### config.mk
export PLATFORM = ihp-sg13g2
export DESIGN_NAME = load_store_unit
export DESIGN_NICKNAME = d
export VERILOG_FILES = /design/src/rtl/load_store_unit.sv
export SDC_FILE = /design/constraint.sdc
export NUM_CORES = 1
export LEC_CHECK = 0
export BUFFER_PORTS_ARGS = -buffer_cell sg13g2_buf_2
export CELL_PAD_IN_SITES_DETAIL_PLACEMENT = 1
export CELL_PAD_IN_SITES_GLOBAL_PLACEMENT = 1
export CORE_ASPECT_RATIO = 1.5
export CORE_UTILIZATION = 30
export CTS_BUF_LIST = sg13g2_buf_8 sg13g2_buf_16
export DETAILED_ROUTE_END_ITERATION = 8
export HOLD_SLACK_MARGIN = 0.12
export PLACE_DENSITY_LB_ADDON = 0.1
export REMOVE_ABC_BUFFERS = 1
export SLEW_MARGIN = 0
export SYNTH_ARGS = -nofsm -noshare
export SYNTH_HDL_FRONTEND = slang
export SYNTH_SLANG_ARGS = --single-unit
### constraint.sdc
create_clock -name clk -period 2.05 [get_ports clk]
set_clock_uncertainty 0.05 [all_clocks]
set_input_delay 0.41 -clock clk [delete_from_list [all_inputs] [get_ports clk]]
set_output_delay 0.41 -clock clk [all_outputs]
set_load 0.005 [all_outputs]
### src/rtl/load_store_unit.sv
// Load/store initiator for a single-port word memory with one-cycle registered reads.
// Big-endian byte lanes; sub-word stores are done as read-modify-write.
//
// state | meaning
// IDLE  | waiting for req; latches op/addr/wdata and decodes on accept
// READ  | mem_read asserted for the addressed word
// DATA  | read word available; extract load result or merge sub-word store
// WRITE | mem_write asserted with full or merged word; done pulse follows
// FAULT | misaligned or illegal op; done+err pulse follows, no memory access
`timescale 1ns/1ps
module load_store_unit #(
    parameter int ADDR_WIDTH = 6
) (
    input  logic                  clk,
    input  logic                  rst,
    input  logic                  req,
    input  logic [3:0]            op,
    input  logic [ADDR_WIDTH+1:0] addr,
    input  logic [31:0]           wdata,
    output logic [31:0]           rdata,
    output logic                  done,
    output logic                  err,
    output logic                  busy,
    output logic                  mem_read,
    output logic                  mem_write,
    output logic [ADDR_WIDTH-1:0] mem_address,
    output logic [31:0]           mem_write_data,
    input  logic [31:0]           mem_read_data
);

    localparam logic [3:0] OP_LB  = 4'b0000;
    localparam logic [3:0] OP_LH  = 4'b0001;
    localparam logic [3:0] OP_LW  = 4'b0011;
    localparam logic [3:0] OP_LBU = 4'b0100;
    localparam logic [3:0] OP_LHU = 4'b0101;
    localparam logic [3:0] OP_SB  = 4'b1000;
    localparam logic [3:0] OP_SH  = 4'b1001;
    localparam logic [3:0] OP_SW  = 4'b1011;

    typedef enum logic [2:0] {IDLE, READ, DATA, WRITE, FAULT} state_t;

    state_t                  state;
    logic [3:0]              op_q;
    logic [ADDR_WIDTH+1:0]   addr_q;
    logic [31:0]             wr_word;
    logic                    req_ok;
    logic [7:0]              byte_sel;
    logic [15:0]             half_sel;
    logic [31:0]             load_val;
    logic [31:0]             merged;

    always_comb begin
        req_ok = 1'b0;
        case (op)
            OP_LB, OP_LBU, OP_SB: req_ok = 1'b1;
            OP_LH, OP_LHU, OP_SH: req_ok = ~addr[0];
            OP_LW, OP_SW:         req_ok = (addr[1:0] == 2'b00);
            default:              req_ok = 1'b0;
        endcase
    end

    always_comb begin
        byte_sel = 8'h00;
        case (addr_q[1:0])
            2'd0:    byte_sel = mem_read_data[31:24];
            2'd1:    byte_sel = mem_read_data[23:16];
            2'd2:    byte_sel = mem_read_data[15:8];
            default: byte_sel = mem_read_data[7:0];
        endcase
        half_sel = addr_q[1] ? mem_read_data[15:0] : mem_read_data[31:16];

        load_val = mem_read_data;
        case (op_q)
            OP_LB:   load_val = {{24{byte_sel[7]}}, byte_sel};
            OP_LBU:  load_val = {24'h000000, byte_sel};
            OP_LH:   load_val = {{16{half_sel[15]}}, half_sel};
            OP_LHU:  load_val = {16'h0000, half_sel};
            default: load_val = mem_read_data;
        endcase
    end

    // Replace only the addressed lane of the old word with the store data.
    always_comb begin
        merged = mem_read_data;
        if (op_q == OP_SB) begin
            case (addr_q[1:0])
                2'd0:    merged[31:24] = wr_word[7:0];
                2'd1:    merged[23:16] = wr_word[7:0];
                2'd2:    merged[15:8]  = wr_word[7:0];
                default: merged[7:0]   = wr_word[7:0];
            endcase
        end else if (op_q == OP_SH) begin
            if (addr_q[1])
                merged[15:0] = wr_word[15:0];
            else
                merged[31:16] = wr_word[15:0];
        end
    end

    always_ff @(posedge clk) begin
        if (rst) begin
            state   <= IDLE;
            op_q    <= 4'h0;
            addr_q  <= '0;
            wr_word <= 32'h0;
            rdata   <= 32'h0;
            done    <= 1'b0;
            err     <= 1'b0;
        end else begin
            done <= 1'b0;
            err  <= 1'b0;
            case (state)
                IDLE: begin
                    if (req) begin
                        op_q    <= op;
                        addr_q  <= addr;
                        wr_word <= wdata;
                        if (!req_ok)
                            state <= FAULT;
                        else if (op == OP_SW)
                            state <= WRITE;
                        else
                            state <= READ;
                    end
                end
                READ: state <= DATA;
                DATA: begin
                    if (op_q[3]) begin
                        wr_word <= merged;
                        state   <= WRITE;
                    end else begin
                        rdata <= load_val;
                        done  <= 1'b1;
                        state <= IDLE;
                    end
                end
                WRITE: begin
                    done  <= 1'b1;
                    state <= IDLE;
                end
                FAULT: begin
                    done  <= 1'b1;
                    err   <= 1'b1;
                    state <= IDLE;
                end
                default: state <= IDLE;
            endcase
        end
    end

    // Strobes are gated by rst so a reset landing on WRITE never stores.
    assign mem_read       = (state == READ) && !rst;
    assign mem_write      = (state == WRITE) && !rst;
    assign busy           = (state != IDLE);
    assign mem_address    = addr_q[ADDR_WIDTH+1:2];
    assign mem_write_data = wr_word;

endmodule

Word level (Yosys, flattened, before mapping):

Index checks and enable logic that the tools add are counted.

* $add $sub $neg: 0
* multiply operators: 0
* div/mod/pow operators: 0
* $lt $le $gt $ge: 0
* equal/unequal tests: 22
* shift-type cells: 0
* muxes and demuxes: 23
* bitwise logic cells: 2
* reduce and logical (&&, ||, !) cells: 20

Operator list (number)
* $mux 32: 4
* $pmux 32 s4: 1
* $pmux 32 s2: 1
* $mux 16: 3
* $mux 8: 4
* $pmux 8 s3: 1
* $eq 4x4->1 const B: 5
* $eq 4x3->1 const B: 4
* $pmux 3 s3: 1
* $reduce_or 3->1: 3
* $eq 4x1->1 const B: 2
* $logic_not 4->1: 2
* $eq 3x2->1 const B: 2
* $mux 3: 2
* $reduce_and 5->1: 1
* $eq 4x2->1 const B: 1
* $logic_not 2->1: 2
* $mux 2: 2
* $ne 2x2->1 const B: 2
* $ne 4x4->1 const B: 1
* $reduce_and 2->1: 2
* $reduce_and 4->1: 1
* $reduce_or 2->1: 2
* $eq 3x1->1 const B: 1
* 14 further kinds: 17

* flip-flop bits (word level): 81
* bits in latches: 0
* memory bits (writable): 0
* memory bits (read-only): 0
* input bits: 79
* word-level logic and storage cells: 76
* memories: 0

Logic depth before layout (Yosys ltp):

Gate-level depths: netlist of the first run.

* depth in word-level cells: 6
* mapped depth: 8
* depth with buffers taken out: 5

Worst setup path before layout of the first run:

No wires, ideal clock.

* path type: input port to flip-flop
* start: input req
* end: register wr_word[0], in the netlist mem_write_data[0]
* setup time: 117 ps
* arrival time: 1123 ps
* data required time: 1883 ps
* path slack: 759 ps
* cell stages on the path: 7
* cell sequence: mux2_1 and2_1 buf_2 o21ai_1 buf_2 mux2_1 and2_1

* longest elaborated chain between the ends: 2

RTL lines
* start: declaration: RTL line 16 `input logic req,`
* $ne 2x2->1 (no source line)
* $reduce_and 5->1 (no source line)
* end signal: assignment: RTL line 117 `wr_word <= wdata;`
* end signal: assignment: RTL line 129 `wr_word <= merged;`
* end: declaration: RTL line 45 `logic [31:0] wr_word;`

Every way passes these cells.
A chain may end at the register's enable or synchronous reset.

Worst setup path after layout of the first run:

* start: register state[1]
* end: register wr_word[22], in the netlist mem_write_data[22]

* longest elaborated chain between the ends: 3

RTL lines
* start: declaration: RTL line 42 `state_t state;`
* start signal: assignment: RTL line 102 `state <= IDLE;`
* start signal: assignment: RTL line 119 `state <= FAULT;`
* start signal: assignment: RTL line 121 `state <= WRITE;`
* $eq 3x2->1 or $logic_not 3->1 (tied branches): RTL line 112 `case (state)`
* $ne 2x2->1 (no source line) or $reduce_bool 2->1 (tied branches)
* $reduce_and 3->1 (no source line)

Several ways; a longest one is shown, not always the timed one.

==> out/qor_table.md, run 1 <==
| Step | Result | Reported |
|:---|:---|:---|
| critical path | Critical-path maximum fanout | 8 |
| clocking | Resized Gates After CTS | 0 |
| global route | Initial antenna violation count | 0 |
| yosys | Share of the yosys chip area belonging to registers | 0.4793 |
| sta | Max Slew Vio Count | 0 |
| final layout | Area added between synthesis and finish | 32.37% |
| clocking | Number of buffers inserted by post-CTS setup repair | 0 |
| detailed routing | First DRT Iteration DRCs | 296 |
| power | Sw Pwr | 881.6 uW |
| sta | Upper clock frequency limit | 629.6 MHz |
| placed design | Placed wire-length estimate | 21520 um |
| sta | Aggregate negative setup slack | 0 ns |
| global route | Pin count of the biggest net entering global routing | 17 |
| yosys | Post-synth cell types | 30 |
| detailed routing | Detailed Routing Iterations Pass 1 | 4 |
| sta | Final setup violation count | 0 |
| placed design | Port-buffer cells | 153 |
| detailed routing | Detailed-route wire length | 26050 um |
| power | Power Dens Cells | 410.2 nW/um2 |
| clocking | Total number of H-tree levels | 4 |
| detailed routing | Sum of Metal4 wire segment lengths after detailed routing | 729 um |
| power | Sequential Power Share | 0.509 |
| status | Status | complete, but fails checks |
| global route | Via count of the first global-routing pass | 4847 |
| critical path | Critical Path Start Type | flip-flop |
| floorplan | Site Rows | 53 |
| clocking | Number of clock buffers inserted by TritonCTS | 17 |
| detailed routing | Via density per instance | 5.832 |
| global route | Overall track demand over capacity in global routing | 0.08605 |
| clocking | Count of hold-fix buffers inserted at cts | 0 |
| critical path | Classification of the worst setup path | reg2reg |
| detailed routing | Vias after detailed routing | 4596 |
| sta | Unrepaired setup endpoints after global routing | no |
| sta | Number of max-fanout violations in the final report | 1 |
| floorplan | Core area | 27120 um2 |
| yosys | Library cell with the largest summed area after synthesis | dfrbpq_1 |
| yosys | Gate count after technology mapping | 524 |
| hold path | Type of the worst min-delay path | in2reg |
| status | Violated checks | fanout limit |
| power | Cell Int Power | 3613 uW |
| floorplan | Die Area | 40690 um2 |
| final layout | Diode count | 0 |
| clocking | Worst skew pair latency | 0.31 ns |
| final layout | Share of final-layout standard cells stronger than drive strength 1 | 0.2259 |
| clocking | Clock root cell | buf_8 |
| detailed routing | Routed WL per cell | 33.05 um |
| floorplan | Initial Utilization | 0.3053 |
| yosys | Mean cell area of the mapped netlist | 15.80 um2 |
| sta | Final period demand of the worst path | 1.588 ns |
| yosys | Area of the mapped netlist | 8279 um2 |
| detailed routing | Metal3 wirelength from detailed routing | 10460 um |
| power | Logic gate share of total power | 0.097 |
| power | Clock power share | 0.394 |
| yosys | Synth area leaders | dfrbpq_1, nand2_1, a21oi_1 |
| detailed routing | Highest routing layer actually used | Metal4 |
| final layout | Core Util, Final | 0.4041 |
| floorplan | Number of tap cells inserted | 0 |
| final layout | Final-stage net count | 854 |
| detailed routing | Metal2 wire length | 14860 um |
| job | Reported max-cap violation count | 0 |
| placed design | Last weighted congestion value of the routability-driven placer | 0.5259 |
| clocking | Clock sink count | 81 |
| critical path | Kind of capture point of the worst setup path | flip-flop |
| critical path | Required time at the worst-slack endpoint | 2.18 ns |
| clocking | Max Buffers Root-to-Sink | 2 |
| sta | Final hold slack | 0.2159 ns |
| clocking | Post-CTS clock slew at the launch and capture registers of the worst setup and hold paths | 0.03 ns |
| floorplan | Die Ht | 238.5 um |
| power | Max rail drop VDD | 0.004299 V |
| detailed routing | Remaining antenna violation count after routing | 0 |
| power | Switching portion of total power | 0.1961 |
| sta | Share of the cycle needed by the critical path after routing | 0.7747 |
| yosys | Total of flip-flops plus latches after synthesis | 81 |
| detailed routing | DRC errors left | 0 |
| critical path | Critical path data arrival time | 1.71 ns |
| yosys | Count of yosys warnings during synthesis | 1 |
| clocking | Clock tree from TritonCTS | built |
| power | Static leakage power | 0.9932 uW |
| global route | First-pass GRT wire length | 38250 um |
| sta | Count of final hold-check violations | 0 |
| floorplan | # IOs | 154 |
| yosys | Top cell type's share of synthesized area | 0.4793 |
| global route | Total congestion overflow after global routing | 0 |
| sta | Transition time at the pin with the least slew margin | 0.3724 ns |
| floorplan | Die Width | 170.6 um |
| power | Overall power after layout | 4495 uW |
| sta | Max_slew headroom | 0.8515 |
sequential cells by signal, indices dropped and copies added, names as in the netlist:
name / flops
addr_q: 8
err: 1
state: 3
done: 1
mem_write_data: 32
op_q: 4
rdata: 32
final timing paths:
| check | startpoint | endpoint | slack, ns | depth (start not counted) |
|---|---|---|---|---|
| worst max-delay path | state[1] | mem_write_data[22] | 0.46 | 7 |
| worst min-delay path | rst | mem_write_data[23] | 0.22 | 2 |
| worst max register to register | state[1] | mem_write_data[22] | 0.46 | 7 |
| worst min register to register | mem_write_data[21] | mem_write_data[21] | 0.25 | 2 |
through the flow:
step / setup slack, ns / cells / instance area, um2
2_1_floorplan: 0.01808 / 553 / 8377
3_3_place_gp: 0.4524 / 756 / 10130
3_5_place_dp: 0.3972 / 756 / 10130
4_1_cts: 0.4764 / 788 / 10960
5_1_grt: 0.2617 / 788 / 10960
6_report: 0.4618 / 788 / 10960
power by group through the flow:
stage | registers [uW] | clock network [uW] | logic (uW)
after floorplan | 2300 | 0 | 204
after global placement | 2310 | 0 | 430
after detailed placement | 2310 | 0 | 438
after CTS | 2290 | 1800 | 440
after global routing | 2290 | 1880 | 488
final | 2290 | 1770 | 437
cell families (layout without fill, tap and decap cells):
kind of cell	after synthesis	in the layout	share of synthesized area
AO/OA/AOI/OAI	195	195	0.2393
buffers and inverters	57	241	0.06224
flip-flops	81	81	0.4793
multiplexers	24	24	0.05260
other	1	81	0.0008767
AND/OR/NAND/NOR	166	166	0.1657
cell usage in the layout (no fill, tap or decap), drive strengths merged:
cell type	n
or2	5
mux2	24
nand2	95
o21ai	72
inv	21
nor2b	4
a21oi	73
nor4	2
and3	2
nand4	4
nor3	6
a221oi	23
nand3	4
nor2	16
nand2b	13
tiehi	81
and2	14
a22oi	9
dfrbpq	81
buf	220
and4	1
a21o	18
per-layer routing:
layer   global-route usage  vias to the layer above
Metal1                   -                     2350
Metal2              0.2313                     2158
Metal5                   0                        -
Metal4            0.002158                        0
Metal3              0.1211                       88
cell type report:
cell class                      instances  area (um2)
Fill cell                            1984       16160
Sequential cell                        81        3968
Multi-Input combinational cell        385        3788
Timing Repair Buffer                  203        1751
Clock buffer                           17       749.3
Tie cell                               81       587.9
Clock inverter                         15       81.65
Inverter                                6       32.66
cells in the mapped netlist, drive strengths merged:
master	count
nand2b	13
buf	51
nand2	95
inv	6
tiehi	1
nor4	2
dfrbpq	81
and3	2
and2	14
nand3	4
or2	5
a221oi	23
mux2	24
o21ai	72
nor2	16
nor3	6
and4	1
nand4	4
a21oi	73
a22oi	9
a21o	18
nor2b	4
critical path: stages, from the launching register on:
cell and delay, ns:
dfrbpq_1 0.26, nand2b_1 0.10, nor2_1 0.25, buf_1 0.25
buf_1 0.24, o21ai_1 0.10, a21o_1 0.12, a21oi_1 0.07
No activity file was read; power rests on OpenSTA's default activity.
==> inputs of run 2 (changes only) <==
Clock period 2.05 ns to 1.6 ns, I/O delays scaled along.
==> out/qor_table.md, run 2 (synthesized netlist as in run 1, its figures left out) <==
| Step | Result | Reported | Change |
|:---|:---|:---|:---|
| final layout | FILL cells | 1977 | -0.35% |
| sta | Share of the cycle needed by the critical path after routing | 0.8969 | +0.1222 |
| sta | Unrepaired setup endpoints after global routing | no |  |
| power | Power Dens Cells | 518.5 nW/um2 | +26% |
| floorplan | Initial Utilization | 0.3053 | unchanged |
| detailed routing | Detailed-route wire length | 25610 um | -1.7% |
| sta | Final setup violation count | 0 | unchanged |
| placed design | Placed wire-length estimate | 21270 um | -1.2% |
| final layout | Final-stage net count | 867 | +1.5% |
| detailed routing | First DRT Iteration DRCs | 326 | +10% |
| critical path | Classification of the worst setup path | reg2reg |  |
| final layout | Area added between synthesis and finish | 34.12% |  |
| global route | Pin count of the biggest net entering global routing | 17 | unchanged |
| final layout | Commonest cells after routing, fill and taps aside | buf_2, nand2_1, dfrbpq_1, tiehi |  |
| global route | First-pass GRT wire length | 37530 um | -1.9% |
| power | Max rail drop VDD | 0.01218 V | +180% |
| status | Status | complete, but fails checks |  |
| final layout | Multi-input gate area | 3788 um2 | unchanged |
| clocking | Max Buffers Root-to-Sink | 2 | unchanged |
| global route | Via count of the first global-routing pass | 4834 | -0.27% |
| detailed routing | Detailed Routing Iterations Pass 1 | 5 | +1 |
| placed design | Last weighted congestion value of the routability-driven placer | 0.5331 | +1.4% |
| job | Reported max-cap violation count | 0 | unchanged |
| critical path | Required time at the worst-slack endpoint | 1.73 ns | -0.45 ns |
| detailed routing | Via density per instance | 5.769 | -1.1% |
| floorplan | # IOs | 154 | unchanged |
| critical path | Critical-path maximum fanout | 8 | unchanged |
| detailed routing | Routed WL per cell | 31.97 um | -3.3% |
| clocking | Total number of H-tree levels | 4 | unchanged |
| detailed routing | Metal3 wirelength from detailed routing | 10520 um | +0.61% |
| detailed routing | Vias after detailed routing | 4621 | +0.54% |
| sta | Count of final hold-check violations | 0 | unchanged |
| critical path | Kind of capture point of the worst setup path | flip-flop |  |
| final layout | FF+latch area | 3968 um2 | unchanged |
| power | Overall power after layout | 5757 uW | +28% |
| hold path | Type of the worst min-delay path | in2reg |  |
| critical path | Critical path data arrival time | 1.56 ns | -0.15 ns |
| sta | Number of max-fanout violations in the final report | 1 | unchanged |
| status | Violated checks | fanout limit |  |
| placed design | Placed Instances | 767 | +1.5% |
| critical path | Critical Path Start Type | flip-flop |  |
| sta | Final period demand of the worst path | 1.435 ns | -0.1532 ns |
| floorplan | Die Ht | 238.5 um | unchanged |
| clocking | Worst skew pair latency | 0.29 ns | -0.02 ns |
| detailed routing | Remaining antenna violation count after routing | 0 | unchanged |
| sta | Upper clock frequency limit | 696.8 MHz | +11% |
| placed design | Port-buffer cells | 153 | unchanged |
| sta | Max Slew Vio Count | 0 | unchanged |
| clocking | Number of clock buffers inserted by TritonCTS | 17 | unchanged |
| global route | Overall track demand over capacity in global routing | 0.08417 | -0.001884 |
| clocking | Clock sink count | 81 | unchanged |
| detailed routing | Metal2 wire length | 14480 um | -2.6% |
| placed design | Pre-CTS setup slack | 0.1072 ns | -0.2900 ns |
| clocking | Clock root cell | buf_8 |  |
| power | Static leakage power | 0.9852 uW | -0.81% |
| final layout | Area of all placed cells without fillers | 11100 um2 | +1.3% |
| final layout | Share of final-layout standard cells stronger than drive strength 1 | 0.2335 | +0.007570 |
| clocking | Clock tree from TritonCTS | built |  |
| final layout | Diode count | 0 | unchanged |
| floorplan | Site Rows | 53 | unchanged |
| global route | Initial antenna violation count | 0 | unchanged |
| placed design | Placement-stage cell area | 10240 um2 | +1.1% |
| sta | Aggregate negative setup slack | 0 ns | unchanged |
| sta | Max_slew headroom | 0.8668 | +0.01530 |
| floorplan | Die Width | 170.6 um | unchanged |
| floorplan | Die Area | 40690 um2 | unchanged |
| floorplan | Number of tap cells inserted | 0 | unchanged |
| global route | Total congestion overflow after global routing | 0 | unchanged |
| sta | Transition time at the pin with the least slew margin | 0.3340 ns | -0.03835 ns |
| sta | Worst setup margin | 0.1649 ns | -0.2968 ns |
| detailed routing | DRC errors left | 0 | unchanged |
| final layout | Most frequent standard cell in the layout excluding fill and tap cells | buf_2 |  |
| detailed routing | Sum of Metal4 wire segment lengths after detailed routing | 605 um | -17% |
| clocking | Post-CTS clock slew at the launch and capture registers of the worst setup and hold paths | 0.03 ns | about the same |
| floorplan | Core area | 27120 um2 | unchanged |
| final layout | Number of standard cells in the layout, taps in and fillers out | 801 | +1.6% |
## run 2: power breakdown
part	total (uW)	internal (uW)	switching, uW
clock network	2260	1520	735
registers	2930	2870	58.9
logic	567	239	328
## run 2: path summary, 6_finish.rpt
check,cells past startpoint,slack (ns),from,end
hold reg to reg,2,0.25,addr_q[5],addr_q[5]
setup reg to reg,6,0.16,state[1],mem_write_data[1]
setup / recovery,6,0.16,state[1],mem_write_data[1]
hold / removal,2,0.14,rst,mem_write_data[23]
## run 2: worst max-delay path, stage by stage (launching register included)
cell      delay, ns
dfrbpq_1       0.26
nor2b_1        0.22
nand2_1        0.23
buf_2          0.18
mux2_1         0.17
mux2_1         0.11
and2_1         0.09
## run 2: final cells by class
type,instances,area share
sequential,81,0.3574
multi-input combinational,385,0.3412
timing repair buffer,216,0.1708
clock buffer,17,0.06748
tie,81,0.05294
clock inverter,15,0.007353
inverter,6,0.002941
## run 2: timing repair
item,CTS,global route
setup endpoints to repair,0,1
setup buffers,0,2
resized for setup,0,0
hold buffers,0,0
## run 2: metal layers
| metal | share of wire | vias up | global-route usage |
|---|---|---|---|
| Metal1 | - | 2372 | - |
| Metal2 | 0.57 | 2162 | 0.2277 |
| Metal3 | 0.41 | 85 | 0.1189 |
| Metal4 | 0.024 | 2 | 0 |
| Metal5 | 0.00012 | - | 0 |
## run 2: through the flow
step                  util  hold WS [ns]
finish              0.4095        0.1372
global placement    0.3777        0.2420
CTS                 0.4083        0.1280
global route        0.4095        0.1348
detailed placement  0.3777        0.2435
floorplan                -        0.2288
==> inputs of run 3 (changes only) <==
==> constraint.sdc (replaced) <==
create_clock -name clk -period 1.6 [get_ports clk]
set_clock_uncertainty 0.05 [all_clocks]
set_input_delay 0.16 -clock clk [delete_from_list [all_inputs] [get_ports clk]]
set_output_delay 0.16 -clock clk [all_outputs]
set_load 0.005 [all_outputs]
==> out/qor_table.md, run 3 (synthesized netlist as in run 1, its figures left out) <==
| Step | Result | Reported | Change |
|:---|:---|:---|:---|
| sta | Transition time at the pin with the least slew margin | 0.3294 ns | -0.004655 ns |
| hold path | Hold Path Origin | wdata[22] |  |
| power | Switching portion of total power | 0.1941 | -0.0006583 |
| critical path | Path depth of the worst reg2reg path | 6 | unchanged |
| detailed routing | First DRT Iteration DRCs | 339 | +4.0% |
| floorplan | # IOs | 154 | unchanged |
| critical path | Critical Path Start Type | flip-flop |  |
| critical path | Worst-case register-to-register setup slack | 0.13 ns | -0.03 ns |
| floorplan | Die Ht | 238.5 um | unchanged |
| sta | Unrepaired setup endpoints after global routing | no |  |
| sta | Number of max-fanout violations in the final report | 1 | unchanged |
| power | Clock power share | 0.385 | -0.007 |
| power | Static leakage power | 0.9422 uW | -4.4% |
| status | Status | complete, but fails checks |  |
| sta | Worst setup margin | 0.1336 ns | -0.03138 ns |
| power | Cell Int Power | 4723 uW | +1.9% |
| status | Violated checks | fanout limit |  |
| placed design | Last weighted congestion value of the routability-driven placer | 0.5248 | -1.6% |
| sta | Final setup violation count | 0 | unchanged |
| critical path | Required time at the worst-slack endpoint | 1.74 ns | about the same |
| sta | Max_slew headroom | 0.8686 | +0.001856 |
| clocking | Total number of H-tree levels | 4 | unchanged |
| clocking | Number of clock buffers inserted by TritonCTS | 17 | unchanged |
| sta | Final period demand of the worst path | 1.466 ns | +0.03138 ns |
| detailed routing | Remaining antenna violation count after routing | 0 | unchanged |
| clocking | Worst skew pair latency | 0.30 ns | about the same |
| global route | Overall track demand over capacity in global routing | 0.09045 | +0.006279 |
| floorplan | Number of tap cells inserted | 0 | unchanged |
| detailed routing | DRC errors left | 0 | unchanged |
| critical path | Critical R2R Capture | mem_write_data[2] |  |
| power | Sequential Power Share | 0.500 | -0.009 |
| detailed routing | Via density per instance | 5.633 | -2.4% |
| sta | Count of final hold-check violations | 0 | unchanged |
| sta | Upper clock frequency limit | 681.9 MHz | -2.1% |
| hold path | Type of the worst min-delay path | in2reg |  |
| detailed routing | Detailed-route wire length | 27250 um | +6.4% |
| placed design | Placed wire-length estimate | 21490 um | +1.1% |
| final layout | Diode count | 0 | unchanged |
| global route | First-pass GRT wire length | 40280 um | +7.3% |
| final layout | Commonest cells after routing, fill and taps aside | buf_2, nand2_1, dfrbpq_1, tiehi |  |
| clocking | Clock tree from TritonCTS | built |  |
| placed design | Placed Instances | 763 | -0.52% |
| final layout | FILL cells | 1905 | -3.6% |
| critical path | Critical-path maximum fanout | 8 | unchanged |
| floorplan | Die Width | 170.6 um | unchanged |
| global route | Pin count of the biggest net entering global routing | 17 | unchanged |
| final layout | Share of final-layout standard cells stronger than drive strength 1 | 0.2130 | -0.02050 |
| floorplan | Site Rows | 53 | unchanged |
| sta | Max Slew Vio Count | 0 | unchanged |
| job | Reported max-cap violation count | 0 | unchanged |
| sta | Share of the cycle needed by the critical path after routing | 0.9165 | +0.01961 |
| clocking | Post-CTS clock slew at the launch and capture registers of the worst setup and hold paths | 0.03 ns | about the same |
| detailed routing | Detailed Routing Iterations Pass 1 | 4 | -1 |
| clocking | Clock sink count | 81 | unchanged |
| clocking | Max Buffers Root-to-Sink | 2 | unchanged |
| final layout | Area added between synthesis and finish | 47.05% |  |
| final layout | Core Util, Final | 0.4490 | +0.03948 |
| placed design | Pre-CTS setup slack | 0.1394 ns | +0.03227 ns |
| final layout | Final-stage net count | 930 | +7.3% |
| final layout | Number of standard cells in the layout, taps in and fillers out | 864 | +7.9% |
| global route | Total congestion overflow after global routing | 0 | unchanged |
| power | Logic gate share of total power | 0.115 | +0.017 |
| power | Sw Pwr | 1138 uW | +1.5% |
| critical path | Launch point of the critical path | state[1] |  |
| clocking | Clock root cell | buf_8 |  |
| hold path | Worst hold path depth | 4 | +2 |
| floorplan | Die Area | 40690 um2 | unchanged |
| detailed routing | Routed WL per cell | 31.54 um | -1.4% |
| floorplan | Initial Utilization | 0.3053 | unchanged |
| placed design | Port-buffer cells | 153 | unchanged |
| clocking | Number of buffers inserted by post-CTS setup repair | 0 | unchanged |
| global route | Via count of the first global-routing pass | 5230 | +8.2% |
| floorplan | Core area | 27120 um2 | unchanged |
| global route | Initial antenna violation count | 0 | unchanged |
| final layout | Most frequent standard cell in the layout excluding fill and tap cells | buf_2 |  |
| hold path | End point of the worst hold path | mem_write_data[22] |  |
| critical path | Classification of the worst setup path | reg2reg |  |
| critical path | Kind of capture point of the worst setup path | flip-flop |  |
| critical path | Source of the worst register-to-register timing path | state[1] |  |
| sta | Aggregate negative setup slack | 0 ns | unchanged |
| detailed routing | Vias after detailed routing | 4867 | +5.3% |
| power | Power Dens Cells | 481.5 nW/um2 | -7.1% |
| power | Max rail drop VDD | 0.01257 V | +3.1% |
| critical path | Critical path data arrival time | 1.60 ns | +0.04 ns |
==> run 3: cell count changes in the layout (fill, tap and decap cells not counted), sizes merged <==
cell | previous run | this run
dlygate4sd3 | 0 | 69
buf | 233 | 227
==> run 3: critical path, cell delays in order (launching register included) <==
cell and delay, ns:
dfrbpq_1 0.25, nor2b_1 0.24, nand4_1 0.15, o21ai_1 0.16, buf_1 0.22, mux2_1 0.21
and2_1 0.08
==> run 3: per-layer routing <==
| layer | wire (um) | vias to the layer above | global-route usage | part of all wire |
|---|---|---|---|---|
| Metal2 | 15730 | 2253 | 0.2509 | 0.58 |
| Metal3 | 10480 | 112 | 0.1197 | 0.38 |
| Metal5 | 5 | - | 0 | 0.00018 |
| Metal4 | 1040 | 2 | 0.003884 | 0.038 |
| Metal1 | - | 2500 | - | - |
==> run 3: cell type report <==
class	instances	area (um2)	area share
Sequential cell	81	3968	0.3259
Timing Repair Buffer	279	2963	0.2434
Tie cell	81	587.9	0.04829
Inverter	6	32.66	0.002683
Clock buffer	17	749.3	0.06155
Clock inverter	15	81.65	0.006706
Multi-Input combinational cell	385	3792	0.3115
==> run 3: worst max-delay path by stage <==
stage,end,cells past startpoint
after global routing,mem_write_data[2],6
final,mem_write_data[2],6
after detailed placement,mem_write_data[2],6
after global placement,mem_write_data[3],6
after CTS,mem_write_data[2],6
after floorplan,rdata[0],5
==> run 3: repair_timing <==
action,4_1_cts,5_1_grt
resized for setup,0,1
endpoints found under the setup margin,0,1
hold endpoints to repair,70,0
hold buffers,69,0
==> run 3: power by group through the flow <==
stage	clock, uW	combinational (uW)	sequential, uW
2_1_floorplan	0	262	2940
3_3_place_gp	0	558	2960
3_5_place_dp	0	569	2960
4_1_cts	2290	676	2930
5_1_grt	2380	748	2940
6_report	2250	675	2930
==> run 3: metrics by stage <==
step	instance area (um2)	hold WS, ns	total power [uW]
after global placement	10210	0.2407	3516
after floorplan	8377	0.1627	3206
after global routing	12170	0.1255	6075
final	12170	0.1394	5862
after detailed placement	10210	0.2416	3528
after CTS	12170	0.1290	5901
